[config.mk]
export PLATFORM = ihp-sg13g2
export DESIGN_NAME = mac_slice_acc_flat
export DESIGN_NICKNAME = d
export VERILOG_FILES = /design/src/rtl/mac_pkg.sv /design/src/rtl/mac_slice_acc_if.sv /design/src/rtl/mac_slice_mul.sv /design/src/rtl/mac_slice_acc.sv /design/src/flat_wrapper.sv
export SDC_FILE = /design/constraint.sdc
export NUM_CORES = 1
export LEC_CHECK = 0
export ABC_AREA = 1
export BUFFER_PORTS_ARGS = -buffer_cell sg13g2_buf_1
export CORE_MARGIN = 18
export CORE_UTILIZATION = 40
export DETAILED_ROUTE_END_ITERATION = 10
export GPL_TIMING_DRIVEN = 0
export SETUP_SLACK_MARGIN = 0.4
export SLEW_MARGIN = 20
export SYNTH_ARGS = -nofsm -noshare
export SYNTH_HDL_FRONTEND = slang
export SYNTH_HIERARCHICAL = 1
export SYNTH_SLANG_ARGS = --single-unit
[constraint.sdc]
create_clock -name clk -period 3.2 [get_ports clk]
set_input_delay 0.32 -clock clk [delete_from_list [all_inputs] [get_ports clk]]
set_output_delay 0.32 -clock clk [all_outputs]
set_load 0.01 [all_outputs]
[src/rtl/mac_pkg.sv]
// Shared types and elaboration-time helpers for the slice-serial MAC.
package mac_pkg;

    // Controller states: wait for a word, run its slices, hold a result.
    typedef enum logic [1:0] {
        IDLE = 2'd0,
        MAC  = 2'd1,
        HOLD = 2'd2
    } state_e;

    // Number of slices per attribute/coefficient word.
    function automatic int unsigned num_slices(input int unsigned attr_w,
                                               input int unsigned slice_w);
        return attr_w / slice_w;
    endfunction

    // Counter width for n states; never narrower than one bit.
    function automatic int unsigned clog2(input int unsigned n);
        int unsigned w;
        w = 1;
        while ((32'd1 << w) < n) begin
            w = w + 1;
        end
        return w;
    endfunction

endpackage

[src/rtl/mac_slice_acc_if.sv]
// Word-in / result-out handshake bundle for mac_slice_acc.
interface mac_slice_acc_if #(
    parameter int unsigned ATTR_WIDTH = 24,
    parameter int unsigned ACC_WIDTH  = 20
);
    logic                  in_valid;
    logic                  in_ready;
    logic [ATTR_WIDTH-1:0] in_attr;
    logic [ATTR_WIDTH-1:0] in_coef;
    logic                  in_last;
    logic                  out_valid;
    logic                  out_ready;
    logic [ACC_WIDTH-1:0]  out_acc;
    logic                  out_ovf;

    // Producer of words and consumer of results.
    modport master (
        output in_valid, in_attr, in_coef, in_last, out_ready,
        input  in_ready, out_valid, out_acc, out_ovf
    );

    // The MAC itself.
    modport slave (
        input  in_valid, in_attr, in_coef, in_last, out_ready,
        output in_ready, out_valid, out_acc, out_ovf
    );
endinterface

[src/rtl/mac_slice_mul.sv]
// Combinational slice multiplier; product extended to the accumulator width.
module mac_slice_mul #(
    parameter int unsigned SLICE_WIDTH = 8,
    parameter int unsigned ACC_WIDTH   = 20,
    parameter int unsigned SIGNED      = 0
) (
    input  logic [SLICE_WIDTH-1:0] a,
    input  logic [SLICE_WIDTH-1:0] b,
    output logic [ACC_WIDTH-1:0]   prod
);
    localparam int unsigned PW = 2 * SLICE_WIDTH;

    logic          sa;
    logic          sb;
    logic [PW-1:0] p;

    // Extend operands to the full product width first; the low PW bits of the
    // wide product are then exact for both signed and unsigned slices.
    always_comb begin
        sa = (SIGNED != 0) ? a[SLICE_WIDTH-1] : 1'b0;
        sb = (SIGNED != 0) ? b[SLICE_WIDTH-1] : 1'b0;
        p  = {{SLICE_WIDTH{sa}}, a} * {{SLICE_WIDTH{sb}}, b};
    end

    if (ACC_WIDTH > PW) begin : g_ext
        logic ext_bit;
        assign ext_bit = (SIGNED != 0) ? p[PW-1] : 1'b0;
        assign prod    = {{(ACC_WIDTH - PW){ext_bit}}, p};
    end else begin : g_noext
        assign prod = p[ACC_WIDTH-1:0];
    end

endmodule

[src/rtl/mac_slice_acc.sv]
// Slice-serial multiply-accumulate: one slice pair per cycle, MSB slice first,
// accumulating across words until a word flagged last, then holding the result.
// Optional build macro MAC_SAT_EN: saturate the accumulator on overflow instead of wrapping.
module mac_slice_acc
    import mac_pkg::*;
#(
    parameter int unsigned ATTR_WIDTH  = 24,
    parameter int unsigned SLICE_WIDTH = 8,
    parameter int unsigned ACC_WIDTH   = 20,
    parameter int unsigned SIGNED      = 0
) (
    input  logic                  clk,
    input  logic                  rst_n,
    input  logic                  acc_clr,
    mac_slice_acc_if.slave        bus,
    output logic                  busy
);
    localparam int unsigned NUM_SLICES = num_slices(ATTR_WIDTH, SLICE_WIDTH);
    localparam int unsigned CNT_W      = clog2(NUM_SLICES);
    localparam logic [CNT_W-1:0] LAST_CNT = CNT_W'(NUM_SLICES - 1);

    state_e                state_q;
    logic [ACC_WIDTH-1:0]  acc_q;
    logic [CNT_W-1:0]      slice_cnt_q;
    logic [ATTR_WIDTH-1:0] attr_q;
    logic [ATTR_WIDTH-1:0] coef_q;
    logic                  last_q;
    logic                  ovf_q;
    logic [ACC_WIDTH-1:0]  out_acc_q;
    logic                  out_ovf_q;
    logic                  out_valid_q;

    logic [ACC_WIDTH-1:0]  prod;
    logic [ACC_WIDTH:0]    sum_w;
    logic [ACC_WIDTH-1:0]  sum;
    logic                  step_ovf;
    logic [ACC_WIDTH-1:0]  acc_next;

    // Word registers shift left each MAC cycle, so the current slice is always on top.
    mac_slice_mul #(
        .SLICE_WIDTH (SLICE_WIDTH),
        .ACC_WIDTH   (ACC_WIDTH),
        .SIGNED      (SIGNED)
    ) u_mul (
        .a    (attr_q[ATTR_WIDTH-1 -: SLICE_WIDTH]),
        .b    (coef_q[ATTR_WIDTH-1 -: SLICE_WIDTH]),
        .prod (prod)
    );

    // Accumulate step: wrapped sum, overflow detect and optional clamp.
    always_comb begin
        sum_w = {1'b0, acc_q} + {1'b0, prod};
        sum   = sum_w[ACC_WIDTH-1:0];
        if (SIGNED != 0) begin
            step_ovf = (acc_q[ACC_WIDTH-1] == prod[ACC_WIDTH-1]) &&
                       (sum[ACC_WIDTH-1] != acc_q[ACC_WIDTH-1]);
        end else begin
            step_ovf = sum_w[ACC_WIDTH];
        end
`ifdef MAC_SAT_EN
        acc_next = sum;
        if (step_ovf) begin
            if (SIGNED == 0) begin
                acc_next = '1;
            end else if (prod[ACC_WIDTH-1]) begin
                acc_next = {1'b1, {(ACC_WIDTH - 1){1'b0}}};
            end else begin
                acc_next = {1'b0, {(ACC_WIDTH - 1){1'b1}}};
            end
        end
`else
        acc_next = sum;
`endif
    end

    // Controller and datapath registers; acc_clr overrides every handshake.
    always_ff @(posedge clk or negedge rst_n) begin
        if (!rst_n) begin
            state_q     <= IDLE;
            acc_q       <= '0;
            slice_cnt_q <= '0;
            attr_q      <= '0;
            coef_q      <= '0;
            last_q      <= 1'b0;
            ovf_q       <= 1'b0;
            out_acc_q   <= '0;
            out_ovf_q   <= 1'b0;
            out_valid_q <= 1'b0;
        end else if (acc_clr) begin
            state_q     <= IDLE;
            acc_q       <= '0;
            slice_cnt_q <= '0;
            ovf_q       <= 1'b0;
            out_valid_q <= 1'b0;
        end else begin
            unique case (state_q)
                IDLE: begin
                    if (bus.in_valid) begin
                        attr_q      <= bus.in_attr;
                        coef_q      <= bus.in_coef;
                        last_q      <= bus.in_last;
                        slice_cnt_q <= '0;
                        state_q     <= MAC;
                    end
                end
                MAC: begin
                    attr_q      <= attr_q << SLICE_WIDTH;
                    coef_q      <= coef_q << SLICE_WIDTH;
                    slice_cnt_q <= slice_cnt_q + CNT_W'(1);
                    if (slice_cnt_q == LAST_CNT && last_q) begin
                        out_acc_q   <= acc_next;
                        out_ovf_q   <= ovf_q | step_ovf;
                        out_valid_q <= 1'b1;
                        acc_q       <= '0;
                        ovf_q       <= 1'b0;
                        state_q     <= HOLD;
                    end else begin
                        acc_q <= acc_next;
                        ovf_q <= ovf_q | step_ovf;
                        if (slice_cnt_q == LAST_CNT) begin
                            state_q <= IDLE;
                        end
                    end
                end
                HOLD: begin
                    if (bus.out_ready) begin
                        out_valid_q <= 1'b0;
                        state_q     <= IDLE;
                    end
                end
                default: state_q <= IDLE;
            endcase
        end
    end

    // Handshake and status outputs.
    always_comb begin
        bus.in_ready  = (state_q == IDLE) && !acc_clr;
        bus.out_valid = out_valid_q;
        bus.out_acc   = out_acc_q;
        bus.out_ovf   = out_ovf_q;
        busy          = (state_q != IDLE);
    end

endmodule

[src/flat_wrapper.sv]
// flat-port wrapper written by rule: the top's interface ports become plain ports
module mac_slice_acc_flat import mac_pkg::*;
#(
    parameter int unsigned ATTR_WIDTH  = 24,
    parameter int unsigned SLICE_WIDTH = 8,
    parameter int unsigned ACC_WIDTH   = 20,
    parameter int unsigned SIGNED      = 0
)
  (clk, rst_n, acc_clr, busy, bus_in_valid, bus_in_attr, bus_in_coef, bus_in_last, bus_out_ready, bus_in_ready, bus_out_valid, bus_out_acc, bus_out_ovf);
  mac_slice_acc_if #(.ATTR_WIDTH(ATTR_WIDTH), .ACC_WIDTH(ACC_WIDTH)) bus_i ();
  input  logic clk;
  input  logic rst_n;
  input  logic acc_clr;
  output logic busy;
  input wire logic [$bits(bus_i.in_valid)-1:0] bus_in_valid;
  input wire logic [$bits(bus_i.in_attr)-1:0] bus_in_attr;
  input wire logic [$bits(bus_i.in_coef)-1:0] bus_in_coef;
  input wire logic [$bits(bus_i.in_last)-1:0] bus_in_last;
  input wire logic [$bits(bus_i.out_ready)-1:0] bus_out_ready;
  output wire logic [$bits(bus_i.in_ready)-1:0] bus_in_ready;
  output wire logic [$bits(bus_i.out_valid)-1:0] bus_out_valid;
  output wire logic [$bits(bus_i.out_acc)-1:0] bus_out_acc;
  output wire logic [$bits(bus_i.out_ovf)-1:0] bus_out_ovf;
  assign bus_i.in_valid = bus_in_valid;
  assign bus_i.in_attr = bus_in_attr;
  assign bus_i.in_coef = bus_in_coef;
  assign bus_i.in_last = bus_in_last;
  assign bus_i.out_ready = bus_out_ready;
  assign bus_in_ready = bus_i.in_ready;
  assign bus_out_valid = bus_i.out_valid;
  assign bus_out_acc = bus_i.out_acc;
  assign bus_out_ovf = bus_i.out_ovf;
  mac_slice_acc #(.ATTR_WIDTH(ATTR_WIDTH), .SLICE_WIDTH(SLICE_WIDTH), .ACC_WIDTH(ACC_WIDTH), .SIGNED(SIGNED)) u_core (.clk(clk), .rst_n(rst_n), .acc_clr(acc_clr), .bus(bus_i), .busy(busy));
endmodule
# Word-level counts from Yosys, hierarchy flattened
# Index checks and enable logic that the tools add are counted.
dict set report op_classes {
  div 0
  shift 0
  n_bitwise 2
  n_eq_ne 8
  order_cmp 0
  n_mul 1
  n_addsub 2
  n_mux 23
  n_reduce_logical 15
}
# operator count
set op_table {}
lappend op_table {{$pmux W24 S2} 2}
lappend op_table {{$mux W20} 3}
lappend op_table {{$mux W24} 2}
lappend op_table {{$add A20 B16 Y21} 1}
lappend op_table {{$mul A8 B8 Y16} 1}
lappend op_table {{$reduce_and A3 Y1} 5}
lappend op_table {{$mux W2} 7}
lappend op_table {{$mux W1} 6}
lappend op_table {{$ne A3 B3 Y1 const B} 2}
lappend op_table {{$pmux W2 S3} 1}
lappend op_table {{$reduce_bool A2 Y1} 3}
lappend op_table {{$reduce_bool A3 Y1} 2}
lappend op_table {{$eq A2 B2 Y1 const B} 2}
lappend op_table {{$ne A4 B2 Y1 const B} 1}
lappend op_table {{$pmux W2 S2} 1}
lappend op_table {{$ne A3 B2 Y1 const B} 1}
lappend op_table {{$add A2 B1 Y2 const B} 1}
lappend op_table {{$eq A2 B1 Y1 const B} 1}
lappend op_table {{$logic_and A1 B1 Y1} 2}
lappend op_table {{$logic_not A2 Y1} 1}
lappend op_table {{$ne A2 B2 Y1 const B} 1}
lappend op_table {{$pmux W1 S2} 1}
lappend op_table {{$reduce_and A2 Y1} 1}
lappend op_table {{$logic_not A1 Y1} 1}
lappend op_table {{2 further kinds} 2}
dict set report word_totals {
  ramBits 0
  latchBits 0
  romBits 0
  mem_count 0
  register_bits 96
  output_inout_bits 24
  elab_cells 61
}

# Depth between registers and ports, before layout
# Gate-level depths: netlist of run 1.
dict set report logic_depth {
  ltp_word 6
  depth_mapped 46
  depth_no_buf 45
}

# By module
# The synthesis of run 1 kept the hierarchy.
# mod seq_area_each_um2 cells_per_inst n_inst area_each_um2
set modules_own_cells {}
lappend modules_own_cells {mac_slice_acc 4702.9 586 1 8925.0}
lappend modules_own_cells {mac_slice_mul 0.0 461 1 4343.5}

# Least setup slack after synthesis of run 1
# No wires, ideal clock.
dict set report synth_timing {
  kind {reg-to-reg}
  from {reg u_core.coef_q[22]}
  to {reg u_core.out_acc_q[19] (netlist: u_core/bus.out_acc[19])}
  slack_ns 0.352
  path_stages_with_launch 37
  n_path_buf 1
  arrival_time_ns 2.728
  period_less_slack_ns 2.848
  t_required_ns 3.079
  path_cell_list {dfrbpq_1 > buf_16 > nand2_2 > nand2_1 > nand3_1 > and2_2 > xnor2_1 > xnor2_1 > xor2_1 > xnor2_1 > xnor2_1 > xnor2_1 > nand2_2 > nand2_2 > nand2_2 > nand2_2 > nand2_2 > nand2_1 > xnor2_1 > nand2_1 > inv_1 > nor2_1 > inv_1 > nor2_1 > nand3_1 > nand2_2 > nand2_2 > nand2_2 > nand2_2 > nand2_2 > nand2_2 > nand2_2 > nand3_1 > nand2_1 > nand2_2 > nand3_1 > nand2_1}
}
dict set report synth_via {
  elab_chain_len 2
}
# item line
set synth_lines {}
lappend synth_lines {{start, declared} mac_slice_acc.sv:26} ;# logic [ATTR_WIDTH-1:0] coef_q;
lappend synth_lines {{start signal, assigned} mac_slice_acc.sv:100} ;# coef_q <= bus.in_coef;
lappend synth_lines {{start signal, assigned} mac_slice_acc.sv:108} ;# coef_q <= coef_q << SLICE_WIDTH;
lappend synth_lines {{$mul A8 B8 Y16} mac_slice_mul.sv:22} ;# p = {{SLICE_WIDTH{sa}}, a} * {{SLICE_WIDTH{sb}}, b};
lappend synth_lines {{via u_core.prod[10]} mac_slice_acc.sv:33} ;# logic [ACC_WIDTH-1:0] prod;
lappend synth_lines {{$add A20 B16 Y21} mac_slice_acc.sv:52} ;# sum_w = {1'b0, acc_q} + {1'b0, prod};
lappend synth_lines {{end signal, assigned} mac_slice_acc.sv:111} ;# out_acc_q <= acc_next;
lappend synth_lines {{end, declared} mac_slice_acc.sv:29} ;# logic [ACC_WIDTH-1:0] out_acc_q;
# The timed path passes the listed nets, and every way through them passes these cells.
# A chain may end at the register's enable or synchronous reset.

# Worst setup path in the final report of run 1
dict set report layout_timing {
  from {reg u_core.coef_q[22]}
  to {reg u_core.out_ovf_q (netlist: u_core/bus.out_ovf)}
}
dict set report layout_via {
  elab_chain_len 3
}
# item line
set layout_lines {}
lappend layout_lines {{$mul A8 B8 Y16} mac_slice_mul.sv:22}
lappend layout_lines {{via u_core.prod[10]} mac_slice_acc.sv:33}
lappend layout_lines {{$add A20 B16 Y21} mac_slice_acc.sv:52}
lappend layout_lines {{$or A1 B1 Y1} mac_slice_acc.sv:112} ;# out_ovf_q <= ovf_q | step_ovf;
lappend layout_lines {{end signal, assigned} mac_slice_acc.sv:112}
lappend layout_lines {{end, declared} mac_slice_acc.sv:30} ;# logic out_ovf_q;
# The timed path passes the listed nets, and every way through them passes these cells.

==> results.ini, run 1 <==
[clock_tree]
cts_root_buf=buf_8
cts_tree=done
cts_buffers=17
htree_levels=4
cts.clk_slew.worst_paths_ps=30
hold_buffers=0
cts.sinks=96
clk_path_buf_depth=2
clock_latency_ps=300

[synthesis]
ys_warn_count=5
yosysTopAreaCell=dfrbpq_1
yosys-top-cells-area=dfrbpq_1, nand2_1, xnor2_1
synthCells=1047
synth-seq-cells=96
synth_top_cell_area_share_pct=35.4
ys_seq_area_share_pct=35.4
syn_area_per_cell_sq_um=12.7
synth_cell_types=29
syn-cell-area_sq_um=13300

[cells_and_area]
nNetsFinal=1309
nFillCells=1988
antenna_cells=0
layout-drive-gt1-share_pct=13.9
syn_to_final_growth_pct=18.9
fin_area_sq_um=15800

[worst_setup_path]
worst_path_max_delay_cell=dfrbpq_2
criticalPathCategory=flip-flop to flip-flop
cp.arrival_ps=3340
cp-end-kind=flip-flop
start_kind=flip-flop
required_ps=3380
cp_max_fo=8
max_stage_delay_ps=200
crit_path_frequent_cell=nand2_2

[sta]
skew_ps=8.75
clock.fmax_ghz=0.317
hold_viol=0
drv_fanout=1
worst_slack_ps=45.7
slew_headroom_pct=88.8
rsz0062_at_grt=yes
fin_setup_tns_ps=0
setup_violations=0
finalCritPeriodShare_pct=98.6
fin_crit_ps=3150
worst_slew_pin_slew_ps=281
drv_slew=0

[global_route]
grt_pass1_wl_um=40800
grt_max_degree=17
grt_overflow=0
grt_pass1_vias=6944
antenna_found_initial=0
grt_use_total_pct=7.15

[detailed_routing]
wire_per_inst_um=19.8
vias=6803
drt_iter0_markers=241
wirelength_um=25100
via_per_inst=5.37
ant_nets=0
firstDrtPassIters=4
drc_errors=0

[placement]
pre_cts_slack_ps=46.9
dpl.hpwl_um=19800
numPortBuffers=75
place.gp.congestion=0.548
dpl-instance-area_sq_um=14100

[run]
cap_violations=0

[status]
outcome=complete, but fails checks
violations=fanout limit

[floorplanning]
tap_cells=0
dieArea_sq_um=47600
pin_count=78
start_util_pct=41.2
die_x_um=218
rows=47
coreArea_sq_um=32200
die_height_um=218

[hold_path]
hp-class=primary input to flip-flop

## layer usage
layer   routed length (um)  GRT usage (%)  vias up
Metal3               11200           11.9       95
Metal4                 546         0.0555        0
Metal1                   -              -     3763
Metal2               13400           17.2     2945
Metal5                   0              0        -
## kinds of logic (layout without fill, tap and decap cells)
group	count (synthesis)	count (layout)	synth area share [%]
buffers and inverters	180	398	9.70
flip-flops	96	96	35.4
XOR/XNOR	96	96	10.5
other	1	4	0.0547
multiplexers	19	19	2.60
AO/OA/AOI/OAI	156	156	10.8
AND/OR/NAND/NOR	499	499	30.9
## state kept, by name, indices dropped and copies added, names as in the netlist
signal                count
u_core/bus.out_ovf        1
u_core/attr_q            24
u_core/bus.out_acc       20
u_core/bus.out_valid      1
u_core/ovf_q              1
u_core/acc_q             20
u_core/last_q             1
u_core/state_q            2
u_core/slice_cnt_q        2
u_core/coef_q            24
## stage by stage
step           util, %  instances  hold WS [ps]
6_report          48.9       1268           188
5_1_grt           48.9       1268           158
4_1_cts           47.9       1243           159
3_5_place_dp      43.8       1163           282
3_3_place_gp      43.0       1125           279
2_1_floorplan        -       1050           269
## critical path, delay by kind of cell (launching register included)
family | cells | cell delay (ps)
buf+inv | 6 | 450
xor+xnor | 7 | 1040
simple gates | 21 | 1330
flops | 1 | 200
## cell type report
class                   instances  area, sq um  share of cell area [%]
plain buffers                  44          543                    3.44
clock buffers                  32          858                    5.44
multi-input cells             770         7510                    47.6
repair buffers                186         1360                    8.62
tie cells                       4         29.0                   0.184
flip-flops and latches         96         4720                    29.9
inverters                     136          758                    4.81
## what timing repair did
item                       4_1_cts  5_1_grt
resized for setup               30       41
hold endpoints to repair         0        0
setup endpoints to repair       19       25
pin swaps                       44       51
setup buffers                   48       25
## synthesized netlist by cell type
cell type	number
nand2_1	226
inv_1	131
dfrbpq_1	96
a21oi_1	77
nor2_1	75
o21ai_1	73
nand3_1	60
nand2_2	56
xnor2_1	50
xor2_1	46
nor2b_1	35
nand2b_1	32
buf_1	27
mux2_1	19
buf_8	9
and2_1	6
a22oi_1	5
buf_2	4
inv_2	4
buf_4	3
nand2b_2	2
nand3b_1	2
nor2_2	2
nor3_1	2
a21o_1	1
and2_2	1
buf_16	1
inv_4	1
tielo	1
## placed cells by master (no fill, tap or decap), types with 4 or more instances in the layout
master / count
o21ai_1: 73
inv_1: 128
nand2b_2: 6
dfrbpq_1: 87
a22oi_1: 5
nor2_2: 12
nand2_1: 190
mux2_1: 19
nand2b_1: 28
a21oi_1: 69
dfrbpq_2: 9
buf_8: 11
buf_2: 9
xnor2_1: 50
nor2_1: 65
nor2b_1: 35
buf_16: 17
nand2_2: 92
nand3_1: 60
tielo: 4
inv_2: 7
buf_1: 223
and2_1: 5
xor2_1: 46
a21oi_2: 8
## final timing paths
| kind | startpoint | depth (start not counted) | slack (ps) | to |
|---|---|---|---|---|
| setup / recovery | u_core/coef_q[22] | 34 | 50 | u_core/bus.out_ovf |
| setup reg to reg | u_core/coef_q[22] | 34 | 50 | u_core/bus.out_ovf |
| min in group asynchronous | rst_n | 2 | 450 | u_core/acc_q[4] |
| max in group asynchronous | rst_n | 5 | 1940 | u_core/coef_q[10] |
| hold reg to reg | u_core/bus.out_valid | 2 | 290 | u_core/bus.out_valid |
| hold / removal | bus_in_coef[3] | 3 | 190 | u_core/coef_q[3] |
Power of run 1 is not shown: default switching activity piles up to over one toggle a cycle in this logic, so the estimate is an artifact.
==> inputs of run 2 (changes only) <==
--- a/config.mk
+++ b/config.mk
@@ -11,6 +11,7 @@
 export CORE_UTILIZATION = 40
 export DETAILED_ROUTE_END_ITERATION = 10
 export GPL_TIMING_DRIVEN = 0
+export PLACE_DENSITY = 0.63
 export SETUP_SLACK_MARGIN = 0.4
 export SLEW_MARGIN = 20
 export SYNTH_ARGS = -nofsm -noshare
==> results.ini, run 2 (synthesized netlist as in run 1, its figures left out) <==
[status]
outcome=complete, but fails checks  ; unchanged
violations=fanout limit, setup timing  ; was fanout limit

[sta]
worst_slew_pin_slew_ps=289  ; was 281 ps
setup_violations=5  ; was 0
worst_slack_ps=-22.6  ; was 45.7 ps
fin_crit_ps=3220  ; was 3150 ps
hold_viol=0  ; unchanged
slew_headroom_pct=88.5  ; was 88.8%
rsz0062_at_grt=yes  ; unchanged
drv_fanout=1  ; unchanged
skew_ps=15.7  ; was 8.75 ps
fin_setup_tns_ps=-74.0  ; was 0 ps
drv_slew=0  ; unchanged
finalCritPeriodShare_pct=101  ; was 98.6%
clock.fmax_ghz=0.310  ; was 0.317 GHz

[placement]
dpl.hpwl_um=19800  ; about the same
place.gp.congestion=0.551  ; was 0.548
numPortBuffers=75  ; unchanged

[global_route]
grt_max_degree=17  ; unchanged
grt_overflow=0  ; unchanged
grt_pass1_wl_um=40800  ; about the same
antenna_found_initial=0  ; unchanged
grt_pass1_vias=6909  ; was 6944
grt_use_total_pct=7.15  ; about the same

[worst_setup_path]
required_ps=3370  ; was 3380 ps
cp_max_fo=8  ; unchanged
critical_path_buf_inv_count=8  ; was 6
r2r-start=u_core/attr_q[18]  ; was u_core/coef_q[22]
ff2ff_path_depth=34  ; unchanged
criticalPathCategory=flip-flop to flip-flop  ; unchanged
crit_start=u_core/attr_q[18]  ; was u_core/coef_q[22]
cp.arrival_ps=3390  ; was 3340 ps
setup.reg_to_reg.worst_slack_ps=-20  ; was 50 ps
crit_path_frequent_cell=nand2_2  ; unchanged
critPathTopFamily=XOR/XNOR gates  ; was simple AND/OR/NAND/NOR gates
max_stage_delay_ps=200  ; about the same
cp-end-kind=flip-flop  ; unchanged
worst_path_max_delay_cell=dfrbpq_2  ; unchanged
start_kind=flip-flop  ; unchanged
r2r_end=u_core/acc_q[16]  ; was u_core/bus.out_ovf

[detailed_routing]
via_per_inst=5.32  ; was 5.37
drc_errors=0  ; unchanged
wl_metal4_um=589  ; was 546 um
wl_metal3_um=11400  ; was 11200 um
metal2Wirelength_um=13400  ; about the same
ant_nets=0  ; unchanged
wirelength_um=25400  ; was 25100 um
wire_per_inst_um=19.9  ; was 19.8 um
drt_iter0_markers=273  ; was 241
vias=6775  ; was 6803
firstDrtPassIters=4  ; unchanged

[hold_path]
hp-class=primary input to flip-flop  ; unchanged
hold_start=bus_in_coef[1]  ; was bus_in_coef[3]
whs_path_depth=3  ; unchanged
holdPathEnd=u_core/coef_q[1]  ; was u_core/coef_q[3]

[cells_and_area]
reg.largest.list=u_core/attr_q (24), u_core/coef_q (24)  ; unchanged
syn_to_final_growth_pct=18.6  ; was 18.9%
nNetsFinal=1315  ; was 1309
layout_commonest_cell=buf_1  ; unchanged
final_core_util_pct=48.8  ; was 48.9%
layout-drive-gt1-share_pct=12.2  ; was 13.9%
mostFrequentLayoutCells=buf_1, nand2_1, inv_1  ; unchanged
nFillCells=1965  ; was 1988
antenna_cells=0  ; unchanged

[clock_tree]
clk_path_buf_depth=2  ; unchanged
cts_buffers=17  ; unchanged
cts.sinks=96  ; unchanged
cts.clk_slew.worst_paths_ps=30  ; about the same
htree_levels=4  ; unchanged
cts_root_buf=buf_8  ; unchanged
cts_tree=done  ; unchanged
clock_latency_ps=310  ; was 300 ps

[floorplanning]
die_height_um=218  ; unchanged
dieArea_sq_um=47600  ; unchanged
tap_cells=0  ; unchanged
die_x_um=218  ; unchanged
start_util_pct=41.2  ; unchanged
coreArea_sq_um=32200  ; unchanged
pin_count=78  ; unchanged
rows=47  ; unchanged

[run]
cap_violations=0  ; unchanged

[run 2: tightest hold or removal path, cell delays in order]
cell	delay, ps
buf_1	50
nand3_1	40
o21ai_1	40
[run 2: how the worst max path moves through the flow]
stage | end | slack, ps | cells past startpoint
global placement | u_core/bus.out_acc[19] | 70 | 35
CTS | u_core/ovf_q | 110 | 36
finish | u_core/acc_q[16] | -20 | 34
floorplan | u_core/bus.out_acc[19] | 410 | 36
global route | u_core/ovf_q | -300 | 37
detailed placement | u_core/bus.out_acc[19] | -7 | 34
[run 2: repair_timing]
item                       CTS  global route
setup endpoints to repair   20            24
hold endpoints to repair     0             0
hold buffers                 0             0
pin swaps                   33            23
setup buffers               58            20
gates resized for setup     29            19
[run 2: through the flow]
| step | std cells | hold slack, ps | instance area [sq um] | worst slack, ps |
|---|---|---|---|---|
| after detailed placement | 1164 | 282 | 14100 | -6.96 |
| final | 1274 | 186 | 15700 | -22.6 |
| after global routing | 1274 | 155 | 15700 | -295 |
| after CTS | 1254 | 159 | 15500 | 107 |
| after floorplan | 1050 | 269 | 13300 | 406 |
| after global placement | 1125 | 278 | 13900 | 69.1 |
[run 2: metal layers]
layer,track usage (%),vias to the layer above,part of all wire (%)
Metal1,-,3767,-
Metal2,17.2,2898,53
Metal3,11.9,110,45
Metal4,0,0,2.3
Metal5,0,-,0
[run 2: area by class of cell]
| type | instances | area [sq um] | area share [%] |
|---|---|---|---|
| plain buffers | 44 | 533 | 3.39 |
| clock buffers | 32 | 858 | 5.46 |
| inverters | 136 | 758 | 4.82 |
| multi-input cells | 770 | 7420 | 47.2 |
| flip-flops and latches | 96 | 4720 | 30.0 |
| tie cells | 4 | 29.0 | 0.185 |
| repair buffers | 192 | 1410 | 8.99 |
Power of run 2 is left out for the same reason.
==> inputs of run 3 (changes only) <==
--- a/config.mk
+++ b/config.mk
@@ -12,6 +12,7 @@
 export DETAILED_ROUTE_END_ITERATION = 10
 export GPL_TIMING_DRIVEN = 0
 export PLACE_DENSITY = 0.63
+export REMOVE_ABC_BUFFERS = 1
 export SETUP_SLACK_MARGIN = 0.4
 export SLEW_MARGIN = 20
 export SYNTH_ARGS = -nofsm -noshare
==> results.ini, run 3 (synthesized netlist as in run 1, its figures left out) <==
[status]
outcome=complete, but fails checks  ; unchanged
violations=fanout limit  ; was fanout limit, setup timing

[floorplanning]
coreArea_sq_um=32200  ; unchanged
die_height_um=218  ; unchanged
pin_count=78  ; unchanged
tap_cells=0  ; unchanged
rows=47  ; unchanged
start_util_pct=41.2  ; unchanged
die_x_um=218  ; unchanged
dieArea_sq_um=47600  ; unchanged

[cells_and_area]
antenna_cells=0  ; unchanged
nFillCells=1972  ; was 1965
mostFrequentLayoutCells=buf_1, nand2_1, inv_1  ; unchanged
multi_input_area_sq_um=7480  ; was 7420 sq um
layout_commonest_cell=buf_1  ; unchanged
reg.largest.list=u_core/attr_q (24), u_core/coef_q (24)  ; unchanged
final_cells=1266  ; was 1274
layout-drive-gt1-share_pct=13.7  ; was 12.2%
final-seq-area_sq_um=4720  ; about the same
syn_to_final_growth_pct=18.6  ; about the same
nNetsFinal=1322  ; was 1315

[global_route]
grt_pass1_vias=6755  ; was 6909
antenna_found_initial=0  ; unchanged
grt_pass1_wl_um=40400  ; was 40800 um
grt_use_total_pct=7.11  ; was 7.15%
grt_overflow=0  ; unchanged
grt_max_degree=17  ; unchanged

[clock_tree]
htree_levels=4  ; unchanged
hold_buffers=0  ; unchanged
cts_root_buf=buf_8  ; unchanged
cts.sinks=96  ; unchanged
cts_buffers=17  ; unchanged
clock_latency_ps=300  ; was 310 ps
cts.clk_slew.worst_paths_ps=30  ; about the same
cts_tree=done  ; unchanged
clk_path_buf_depth=2  ; unchanged

[sta]
skew_ps=11.0  ; was 15.7 ps
slew_headroom_pct=84.4  ; was 88.5%
setup_violations=0  ; was 5
drv_fanout=1  ; unchanged
worst_slew_pin_slew_ps=390  ; was 289 ps
whs_ps=187  ; was 186 ps
finalCritPeriodShare_pct=98.7  ; was 101%
drv_slew=0  ; unchanged
fin_crit_ps=3160  ; was 3220 ps
hold_viol=0  ; unchanged
clock.fmax_ghz=0.317  ; was 0.310 GHz
rsz0062_at_grt=yes  ; unchanged

[detailed_routing]
metal2Wirelength_um=14100  ; was 13400 um
wl_metal4_um=438  ; was 589 um
wirelength_um=25000  ; was 25400 um
wire_per_inst_um=19.7  ; was 19.9 um
firstDrtPassIters=4  ; unchanged
wl_metal3_um=10500  ; was 11400 um
ant_nets=0  ; unchanged
via_per_inst=5.30  ; was 5.32
drc_errors=0  ; unchanged
vias=6712  ; was 6775
drt_iter0_markers=255  ; was 273

[worst_setup_path]
cp-end-kind=flip-flop  ; unchanged
start_kind=flip-flop  ; unchanged
max_stage_delay_ps=190  ; was 200 ps
worst_path_max_delay_cell=dfrbpq_2  ; unchanged
r2r-start=u_core/coef_q[23]  ; was u_core/attr_q[18]
cp_max_fo=3  ; was 8
criticalPathCategory=flip-flop to flip-flop  ; unchanged
crit_start=u_core/coef_q[23]  ; was u_core/attr_q[18]
cp.arrival_ps=3340  ; was 3390 ps
required_ps=3390  ; was 3370 ps

[hold_path]
hold_start=bus_in_coef[3]  ; was bus_in_coef[1]
hp-class=primary input to flip-flop  ; unchanged

[placement]
numPortBuffers=77  ; was 75
place.gp.congestion=0.528  ; was 0.551
dp_cells=1153  ; was 1164
dpl.hpwl_um=19300  ; was 19800 um

[run]
cap_violations=0  ; unchanged

run 3: cell types whose count changed in the layout (fill, tap and decap cells not counted), sizes merged:
| cell | delta |
|---|---|
| buf | -8 |
run 3: timing repair:
item | CTS | global route
setup endpoints to repair | 22 | 26
pin swaps | 36 | 53
gates resized for setup | 66 | 47
setup buffers | 68 | 28
run 3: worst paths after layout:
| kind | endpoint | slack, ps | depth (start not counted) |
|---|---|---|---|
| setup / recovery | u_core/bus.out_acc[14] | 40 | 29 |
| hold / removal | u_core/coef_q[3] | 190 | 3 |
| setup reg to reg | u_core/bus.out_acc[14] | 40 | 29 |
| hold reg to reg | u_core/attr_q[1] | 290 | 2 |
| max in group asynchronous | u_core/attr_q[14] | 1750 | 6 |
| min in group asynchronous | u_core/bus.out_acc[13] | 580 | 3 |
run 3: critical path, delay by kind of cell (launching register included):
| kind | cells | cell delay, ps |
|---|---|---|
| XOR/XNOR | 11 | 1590 |
| AO/OA/AOI/OAI | 1 | 50 |
| AND/OR/NAND/NOR | 8 | 570 |
| flip-flops | 1 | 190 |
| buffers and inverters | 9 | 660 |
run 3: layer usage:
layer	up-vias	part of all wire [%]	track usage, %
Metal1	3757	-	-
Metal2	2874	56	18.1
Metal3	81	42	11.1
Metal4	0	1.8	0
Metal5	-	0	0
run 3: cell type report:
| class | instances | share of cell area (%) |
|---|---|---|
| flip-flops and latches | 96 | 30.0 |
| multi-input cells | 770 | 47.5 |
| inverters | 136 | 4.84 |
| clock buffers | 17 | 4.76 |
| repair buffers | 243 | 12.7 |
| tie cells | 4 | 0.184 |
run 3: per-stage QoR:
| stage | setup WS (ps) | TNS [ps] | utilization, % | instance area, sq um |
|---|---|---|---|---|
| 2_1_floorplan | 210 | 0 | - | 12800 |
| 3_3_place_gp | -1060 | -35950 | 41.3 | 13300 |
| 3_5_place_dp | -208 | -1290 | 42.9 | 13800 |
| 4_1_cts | 155 | 0 | 47.7 | 15400 |
| 5_1_grt | -254 | -3900 | 48.8 | 15700 |
| 6_report | 41.8 | 0 | 48.8 | 15700 |
Power of run 3 is left out for the same reason.
